### src/rtl/icache_refill_ctrl.sv
// icache_refill_ctrl: 2-way I-cache miss/refill sequencer (burst fetch, victim-way write, tag refresh).
// Optional build macro ICACHE_REFILL_CRITWORD_EN: critical-word-first wrap burst plus fwd_valid_o/fwd_data_o.
module icache_refill_ctrl #(
  parameter int ADDR_W = 64,
  parameter int DATA_W = 64,
  parameter int LINE_BEATS = 4,
  parameter int INDEX_W = 6,
  localparam int OFF_W = $clog2(LINE_BEATS * DATA_W / 8),
  localparam int BEAT_W = (LINE_BEATS > 1) ? $clog2(LINE_BEATS) : 1
) (
  input  logic clk,
  input  logic rst,
  input  logic miss_i,
  input  logic [ADDR_W-1:0] miss_addr_i,
  input  logic lru_i,
  input  logic flush_i,
  output logic stallreq_o,
  output logic refresh_o,
  output logic ar_valid_o,
  output logic [ADDR_W-1:0] ar_addr_o,
  output logic [7:0] ar_len_o,
  input  logic ar_ready_i,
  input  logic r_valid_i,
  input  logic [DATA_W-1:0] r_data_i,
  input  logic r_last_i,
  output logic r_ready_o,
  output logic [1:0] dwe_o,
  output logic [INDEX_W-1:0] d_index_o,
  output logic [BEAT_W-1:0] d_beat_o,
  output logic [DATA_W-1:0] d_wdata_o
`ifdef ICACHE_REFILL_CRITWORD_EN
  ,
  output logic fwd_valid_o,
  output logic [DATA_W-1:0] fwd_data_o
`endif
);
`ifdef ICACHE_REFILL_CRITWORD_EN
  localparam int BYTE_W = $clog2(DATA_W / 8);
  localparam logic [ADDR_W-1:0] ADDR_MASK = {ADDR_W{1'b1}} << BYTE_W;
`else
  localparam logic [ADDR_W-1:0] ADDR_MASK = {ADDR_W{1'b1}} << OFF_W;
`endif
  localparam logic [BEAT_W-1:0] BEAT_MASK = BEAT_W'(LINE_BEATS - 1);
  typedef enum logic [2:0] {IDLE, REQ, RECV, FILL, DONE} state_t;
  state_t state_q, state_d;
  logic [ADDR_W-1:0] addr_q, addr_d;
  logic [BEAT_W-1:0] beat_q, beat_d;
  logic way_q, way_d, abort_q, abort_d, abort_now;
`ifdef ICACHE_REFILL_CRITWORD_EN
  logic first_q, first_d;
`endif
  assign abort_now = abort_q | flush_i;
  assign stallreq_o = miss_i | (state_q != IDLE);
  // next-state and bus/data-array outputs; a flush this cycle already suppresses writes and refresh
  always_comb begin
    state_d = state_q;
    addr_d = addr_q;
    way_d = way_q;
    beat_d = beat_q;
    abort_d = abort_q;
    ar_valid_o = 1'b0;
    ar_addr_o = '0;
    ar_len_o = '0;
    r_ready_o = 1'b0;
    refresh_o = 1'b0;
    dwe_o = '0;
    d_index_o = '0;
    d_beat_o = '0;
    d_wdata_o = '0;
`ifdef ICACHE_REFILL_CRITWORD_EN
    first_d = first_q;
    fwd_valid_o = 1'b0;
    fwd_data_o = '0;
`endif
    case (state_q)
      IDLE: if (miss_i && !flush_i) begin
        state_d = REQ;
        addr_d = miss_addr_i & ADDR_MASK;
        way_d = lru_i;
        abort_d = 1'b0;
`ifdef ICACHE_REFILL_CRITWORD_EN
        beat_d = miss_addr_i[BYTE_W +: BEAT_W] & BEAT_MASK;
        first_d = 1'b1;
`else
        beat_d = '0;
`endif
      end
      REQ: begin
        ar_valid_o = 1'b1;
        ar_addr_o = addr_q;
        ar_len_o = 8'(LINE_BEATS - 1);
        abort_d = abort_now;
        state_d = ar_ready_i ? RECV : REQ;
      end
      RECV: begin
        r_ready_o = 1'b1;
        abort_d = abort_now;
        if (r_valid_i) begin
          dwe_o = abort_now ? 2'b00 : (way_q ? 2'b10 : 2'b01);
          d_index_o = addr_q[OFF_W +: INDEX_W];
          d_beat_o = beat_q;
          d_wdata_o = r_data_i;
          beat_d = (beat_q + 1'b1) & BEAT_MASK;
`ifdef ICACHE_REFILL_CRITWORD_EN
          fwd_valid_o = first_q & ~abort_now;
          fwd_data_o = fwd_valid_o ? r_data_i : '0;
          first_d = 1'b0;
`endif
          state_d = r_last_i ? (abort_now ? DONE : FILL) : RECV;
        end
      end
      FILL: begin
        refresh_o = ~abort_now;
        state_d = DONE;
      end
      DONE: state_d = IDLE;
      default: state_d = IDLE;
    endcase
  end
  // state and latched miss context; reset drops any burst in flight
  always_ff @(posedge clk) begin
    if (rst) begin
      state_q <= IDLE;
      addr_q <= '0;
      way_q <= 1'b0;
      beat_q <= '0;
      abort_q <= 1'b0;
`ifdef ICACHE_REFILL_CRITWORD_EN
      first_q <= 1'b0;
`endif
    end else begin
      state_q <= state_d;
      addr_q <= addr_d;
      way_q <= way_d;
      beat_q <= beat_d;
      abort_q <= abort_d;
`ifdef ICACHE_REFILL_CRITWORD_EN
      first_q <= first_d;
`endif
    end
  end
endmodule

### config.mk
export PLATFORM = ihp-sg13g2
export DESIGN_NAME = icache_refill_ctrl
export DESIGN_NICKNAME = d
export VERILOG_FILES = /design/src/rtl/icache_refill_ctrl.sv
export SDC_FILE = /design/constraint.sdc
export NUM_CORES = 1
export LEC_CHECK = 0
export BUFFER_PORTS_ARGS = -buffer_cell sg13g2_buf_2
export CORE_MARGIN = 20
export CORE_UTILIZATION = 30
export CTS_CLUSTER_DIAMETER = 100
export DETAILED_ROUTE_END_ITERATION = 8
export PLACE_DENSITY = 0.58
export SKIP_LAST_GASP = 1
export SLEW_MARGIN = 20
export SYNTH_ARGS = -nofsm -noshare
export SYNTH_HDL_FRONTEND = slang
export SYNTH_SLANG_ARGS = --single-unit
### constraint.sdc
create_clock -name clk -period 1.2 [get_ports clk]
set_input_delay 0.06 -clock clk [delete_from_list [all_inputs] [get_ports clk]]
set_output_delay 0.06 -clock clk [all_outputs]
set_load 0.01 [all_outputs]
==> results.txt, run 1 <==
----------------------------------------------------
[Synthesis]
  Cell area after synthesis ... 0.00684 sq mm
  Yosys warning count ... 1
  Average cell area after synthesis ... 14.4 sq um
  Gate count of the mapped netlist ... 474
  Portion of the post-synthesis area used by sequential elements ... 47.3%
  Flops & latches, synth ... 66
  Number of unique standard cell types used by synthesis ... 21

[Placed design]
  Port Buffers ... 269
  Post-placement worst setup slack ... 78.1 ps
  Count of placed standard cells including taps ... 836
  HPWL after detailed placement ... 19100 um
  Gpl congestion ... 0.659

[Timing]
  Measured slew at the worst slew-check pin ... 168 ps
  Hold slack ... 45.9 ps
  Maximum clock rate ... 815 MHz
  Clk_skew ... 4.85 ps
  RSZ-0062 raised after global routing ... yes
  Pins over their slew limit ... 0
  Final WS setup ... -26.3 ps
  Number of max-fanout violations in the final report ... 1
  Share of the clock period used by the worst path ... 102%
  Number of hold violations in the final report ... 0
  Worst relative slew slack ... 93.3%
  Post-layout min period ... 1230 ps
  Post-Route Setup TNS ... -669 ps
  Total of endpoints with negative setup slack in the final report ... 67

[Power and ir drop]
  Cell area power density ... 561 mW/mm^2
  Static leakage ... 0.733 uW
  Maximum vdd drop ... 9.60 mV

[Global route]
  Via count of the first global-routing pass ... 4471
  Global-route usage over all layers ... 8.17%
  GRT overflow ... 0
  Initial antenna violation count ... 0
  Pin count of the biggest net entering global routing ... 17
  Global-route wire length before repair ... 33100 um

[Worst setup path]
  Crit path capture type ... output port
  Startpoint class of the critical path ... flip-flop
  Crit path arrival time ... 1170 ps
  Crit Path Max Fanout ... 7
  Crit path required time ... 1140 ps
  Worst Path Class, Setup ... reg2out

[Floorplan]
  Area of the die ... 0.0365 sq mm
  Core region area ... 0.0222 sq mm
  Initial core utilization ... 30.8%
  Die Width ... 191 um
  # Taps ... 0
  Vert. Die Dim ... 191 um
  Number of rows in the core area ... 39
  IO Pins ... 286

[Clocking]
  CTS H-tree depth ... 4
  Number of buffers created by CTS ... 17
  Source-to-sink clock delay at the later pin of the worst-skew pair ... 290 ps
  CTS Sinks ... 66
  Buffer cell driving the clock tree root ... sg13g2_buf_8
  Max Buffers Root-to-Sink ... 2
  Register clock-pin slew on the reported worst setup and hold paths ... 30 ps
  Clock tree from TritonCTS ... built

[Route]
  Wire length reported by the detailed router ... 23300 um
  Vias/cell ... 4.61
  Routed via count ... 4321
  Final ANT Viol Nets ... 0
  Number of detailed-routing iterations run before antenna repair ... 4
  Number of remaining DRC errors ... 0
  Routed wire length on Metal4 ... 292 um
  Routed wirelength normalized by instance count ... 24.9 um
  Metal2 layer wirelength in the final routing ... 11700 um
  Total Metal3 wirelength after detailed routing ... 11300 um
  Number of violations reported at the end of detailed-routing iteration 0 ... 145

[Cells and area]
  # nets final ... 1061
  Non-filler cells in the finished layout ... 937
  Number of antenna repair diodes ... 0
  Synth-to-Final Area Change ... 78.2%
  Share of post-route cells with drive strength above 1 ... 35.8%
  Core Util, Final ... 54.8%

[Outcome]
  Outcome ... finished with violations
  Violated checks ... fanout limit, setup timing

[Run]
  Count of max-cap constraint violations ... 0

[Hold path]
  Class of the worst hold path ... in2reg

----------------------------------------------------
-- power breakdown --
part           internal, uW  switching (uW)
Sequential             3130            36.9
Combinational           452             364
Clock                  2030             830
-- final timing paths --
kind | start | to | slack (ps) | cells after the start
max | state_q[2] | d_wdata_o[46] | -30 | 7
min | flush_i | abort_q | 50 | 4
max reg2reg | state_q[1] | addr_q[17] | 100 | 8
min reg2reg | abort_q | abort_q | 290 | 2
-- layout by cell type, fill, tap and decap left out, types with 11 or more instances in the layout --
master and n:
sg13g2_buf_1 35, sg13g2_nand2_1 122, sg13g2_inv_1 17, sg13g2_tiehi 66, sg13g2_dfrbpq_1 64, sg13g2_dlygate4sd3_1 63, sg13g2_a21oi_1 66, sg13g2_buf_8 11
sg13g2_and2_1 133, sg13g2_tielo 11, sg13g2_buf_2 285, sg13g2_buf_16 23
-- registers in the layout (all words and copies together), names as in the netlist --
| register | count |
|---|---|
| abort_q | 1 |
| addr_q | 59 |
| beat_q | 2 |
| state_q | 3 |
| way_q | 1 |
-- cell families (layout without fill, tap and decap cells) --
logic type                count (synthesis)  in the layout  share of synthesized area [%]
DFF                                      66             66                           47.3
and+or+nand+nor                         282            282                           34.2
buffers and inverters                    54            442                           8.84
other                                     2             77                          0.212
xor gates and xnor gates                  1              1                          0.212
AOI/OAI and AO/OA                        69             69                           9.23
-- per-layer routing --
metal / vias up / share of wire [%] / track usage (%)
Metal1: 2367 / - / -
Metal4: 0 / 1.3 / 0
Metal3: 40 / 49 / 13.5
Metal2: 1914 / 50 / 20.0
Metal5: - / 0 / 0
-- stage by stage --
step                power [uW]  instance area (sq um)
floorplan                 3520                   7380
global placement          3790                   9800
detailed placement        3810                   9800
CTS                       6880                  12100
global route              7080                  12200
finish                    6830                  12200
-- layout make-up --
class	instances	area [sq um]
fillers	1251	10000
repair buffers	408	4540
clock buffers	17	749
inverters	3	16.3
flip-flops and latches	66	3240
multi-input cells	352	3010
clock inverters	14	76.2
tie cells	77	559
-- cell usage after synthesis --
| master | instances | area share [%] |
|---|---|---|
| sg13g2_a21oi_1 | 66 | 8.8 |
| sg13g2_nand3_1 | 1 | 0.13 |
| sg13g2_nand2_1 | 123 | 13 |
| sg13g2_nor2b_1 | 5 | 0.66 |
| sg13g2_nor2_1 | 5 | 0.53 |
| sg13g2_and2_1 | 134 | 18 |
| sg13g2_nand2b_1 | 4 | 0.53 |
| sg13g2_tiehi | 1 | 0.11 |
| sg13g2_buf_8 | 11 | 3.8 |
| sg13g2_nand3b_1 | 2 | 0.37 |
| sg13g2_buf_1 | 31 | 3.3 |
| sg13g2_or2_1 | 2 | 0.27 |
| sg13g2_buf_2 | 5 | 0.66 |
| sg13g2_xor2_1 | 1 | 0.21 |
| sg13g2_inv_1 | 3 | 0.24 |
| sg13g2_tielo | 1 | 0.11 |
| sg13g2_nor3_1 | 5 | 0.66 |
| sg13g2_dfrbpq_1 | 66 | 47 |
| sg13g2_buf_4 | 4 | 0.85 |
| sg13g2_a22oi_1 | 3 | 0.48 |
| sg13g2_nor3_2 | 1 | 0.24 |
-- timing repair --
| item | 4_1_cts | 5_1_grt |
|---|---|---|
| pin swaps | 30 | 16 |
| endpoints found under the setup margin | 131 | 162 |
| resized for setup | 49 | 19 |
| setup buffers | 6 | 2 |
| gates cloned | 0 | 0 |
| endpoints found under the hold margin | 62 | 0 |
| hold buffers | 63 | 0 |
-- worst max-delay path: stages, from the launching register on --
cell	delay, ps
sg13g2_dfrbpq_2	190
sg13g2_nand2b_1	110
sg13g2_nor3_2	100
sg13g2_buf_8	130
sg13g2_buf_16	90
sg13g2_buf_8	70
sg13g2_and2_1	90
sg13g2_buf_2	90
(Power assumes the default switching activity.)
==> run 2: changes to the inputs <==
Settings changed: PLACE_DENSITY 0.58 to 0.7, RECOVER_POWER from default to 50.
==> run 2 against run 1 <==
  * Flip-flop and latch count is the same
  * Highest routed layer unchanged
  * The run still ends with fanout limit, setup timing unresolved
  * Clock skew down 1.3 ps
  * Combinational power rose by 6.7%
  * Core utilization increased by 0.56 points
  * Sequential share of layout area decreased by 0.27 points
  * Sequential power about the same
  * Clock-buffer cell count stayed put
  * Cell count grew 0.64%
==> results.txt, run 2 (same netlist as run 1, synthesis figures left out) <==
----------------------------------------------------
[Clocking]
  Number of buffers created by CTS ... 17
  Register clock-pin slew on the reported worst setup and hold paths ... 30 ps
  Buffer cell driving the clock tree root ... sg13g2_buf_8
  Max Buffers Root-to-Sink ... 2
  Source-to-sink clock delay at the later pin of the worst-skew pair ... 290 ps
  CTS Sinks ... 66
  Clock tree from TritonCTS ... built
  CTS H-tree depth ... 4

[Cells and area]
  Fillers ... 1222
  Commonest non-fill, non-tap cell in the layout ... sg13g2_buf_2
  # nets final ... 1067
  Finished layout cell area ... 0.0123 sq mm
  Share of post-route cells with drive strength above 1 ... 36.4%
  Number of antenna repair diodes ... 0
  Commonest cells after routing, fill and taps aside ... sg13g2_buf_2, sg13g2_and2_1, sg13g2_nand2_1
  Top register by number of flip-flops ... addr_q
  Registers with the most flip-flops ... addr_q (59), state_q (3), beat_q (2)
  Synth-to-Final Area Change ... 80.0%
  Max FFs per register ... 59

[Route]
  Number of violations reported at the end of detailed-routing iteration 0 ... 159
  Wire length reported by the detailed router ... 23100 um
  Final ANT Viol Nets ... 0
  Routed wire length on Metal4 ... 142 um
  Routed via count ... 4314
  Routed wirelength normalized by instance count ... 24.4 um
  Number of remaining DRC errors ... 0
  Number of detailed-routing iterations run before antenna repair ... 4
  Vias/cell ... 4.57
  Metal2 layer wirelength in the final routing ... 12200 um
  Total Metal3 wirelength after detailed routing ... 10700 um

[Timing]
  Number of max-fanout violations in the final report ... 1
  Measured slew at the worst slew-check pin ... 203 ps
  Post-layout min period ... 1240 ps
  Clk_skew ... 3.59 ps
  Total of endpoints with negative setup slack in the final report ... 40
  RSZ-0062 raised after global routing ... yes
  Post-Route Setup TNS ... -620 ps
  Number of hold violations in the final report ... 0
  Worst relative slew slack ... 91.9%
  Share of the clock period used by the worst path ... 103%
  Final WS setup ... -39.1 ps
  Maximum clock rate ... 807 MHz
  Pins over their slew limit ... 0

[Hold path]
  Class of the worst hold path ... in2reg
  Hold_sp ... flush_i
  Hold worst-path end ... abort_q
  Cells on Worst Hold Path ... 4

[Floorplan]
  Vert. Die Dim ... 191 um
  Initial core utilization ... 30.8%
  # Taps ... 0
  Die Width ... 191 um
  Core region area ... 0.0222 sq mm
  Area of the die ... 0.0365 sq mm
  IO Pins ... 286
  Number of rows in the core area ... 39

[Global route]
  Global-route wire length before repair ... 32900 um
  GRT overflow ... 0
  Pin count of the biggest net entering global routing ... 17
  Initial antenna violation count ... 0
  Global-route usage over all layers ... 8.14%
  Via count of the first global-routing pass ... 4454

[Worst setup path]
  Crit path capture type ... output port
  Startpoint of the worst register-to-register path ... state_q[2]
  Crit Path Max Fanout ... 8
  Worst-case register-to-register setup slack ... 20 ps
  Worst Path Class, Setup ... reg2out
  Count of cells along the worst register-to-register path ... 9
  Crit path arrival time ... 1180 ps
  First element of the critical path ... state_q[2]
  Startpoint class of the critical path ... flip-flop
  R2R Path End ... addr_q[16]
  Crit path required time ... 1140 ps

[Placed design]
  Instance area at placement ... 0.00990 sq mm
  Port Buffers ... 269
  Gpl congestion ... 0.625
  HPWL after detailed placement ... 18300 um

[Power and ir drop]
  Cell area power density ... 558 mW/mm^2
  Static leakage ... 0.735 uW
  Maximum vdd drop ... 10.5 mV

[Outcome]
  Outcome ... finished with violations
  Violated checks ... fanout limit, setup timing

[Run]
  Count of max-cap constraint violations ... 0

----------------------------------------------------
[run 2: cell types whose count changed in the layout (fill, tap and decap cells not counted)]
cell / delta
sg13g2_buf_4: -3
sg13g2_nor2_2: -1
sg13g2_dlygate4sd3_1: -1
sg13g2_buf_16: -3
sg13g2_and2_1: -1
sg13g2_and2_2: +1
sg13g2_buf_1: -1
sg13g2_buf_8: +14
sg13g2_nor2_1: +1
[run 2: layout make-up]
class                           instances  area [sq um]  area share, %
Clock buffer                           17           749           6.09
Inverter                                3          16.3          0.133
Multi-Input combinational cell        352          3010           24.4
Timing Repair Buffer                  414          4660           37.9
Clock inverter                         14          76.2          0.619
Tie cell                               77           559           4.54
Sequential cell                        66          3240           26.3
[run 2: where the power goes]
part / switching (uW) / internal [uW]
Combinational: 373 / 498
Sequential: 37.0 / 3130
Clock: 815 / 2030
[run 2: layer usage]
metal   GRT usage, %  up-vias  part of all wire [%]
Metal1             -     2379                     -
Metal2          20.5     1911                    53
Metal3          13.0       24                    46
Metal4             0        0                  0.62
Metal5             0        -                     0
[run 2: metrics by stage]
step | std cells | worst slack [ps] | utilization [%] | hold slack, ps | power (uW)
6_report | 943 | -39.1 | 55.4 | 58.7 | 6870
5_1_grt | 943 | -127 | 55.4 | 51.5 | 7120
4_1_cts | 937 | -60.7 | 54.3 | 43.4 | 6880
3_5_place_dp | 836 | -36.6 | 44.6 | 231 | 3830
3_3_place_gp | 835 | 83.4 | 44.5 | 229 | 3820
2_1_floorplan | 549 | 296 | - | 166 | 3520
[run 2: critical path, cell delays in order, from the launching register on]
cell and delay, ps:
sg13g2_dfrbpq_2 190, sg13g2_nand2b_1 120, sg13g2_nor3_2 110, sg13g2_buf_8 130, sg13g2_buf_16 90, sg13g2_buf_1 70
sg13g2_and2_1 100, sg13g2_buf_2 90
[run 2: how the worst max path moves through the flow]
stage,to,slack (ps),cells after the start
final,d_wdata_o[2],-40,7
after CTS,d_wdata_o[15],-60,7
after floorplan,beat_q[1],300,5
after global routing,ar_addr_o[30],-130,7
after global placement,addr_q[48],80,6
after detailed placement,addr_q[16],-40,7
[run 2: what timing repair did]
| item | CTS | global route |
|---|---|---|
| hold endpoints to repair | 62 | 0 |
| gates resized for setup | 40 | 32 |
| setup endpoints to repair | 138 | 178 |
| pin swaps | 23 | 15 |
| setup buffers | 8 | 6 |
| cloned | 0 | 0 |
| hold buffers | 62 | 0 |
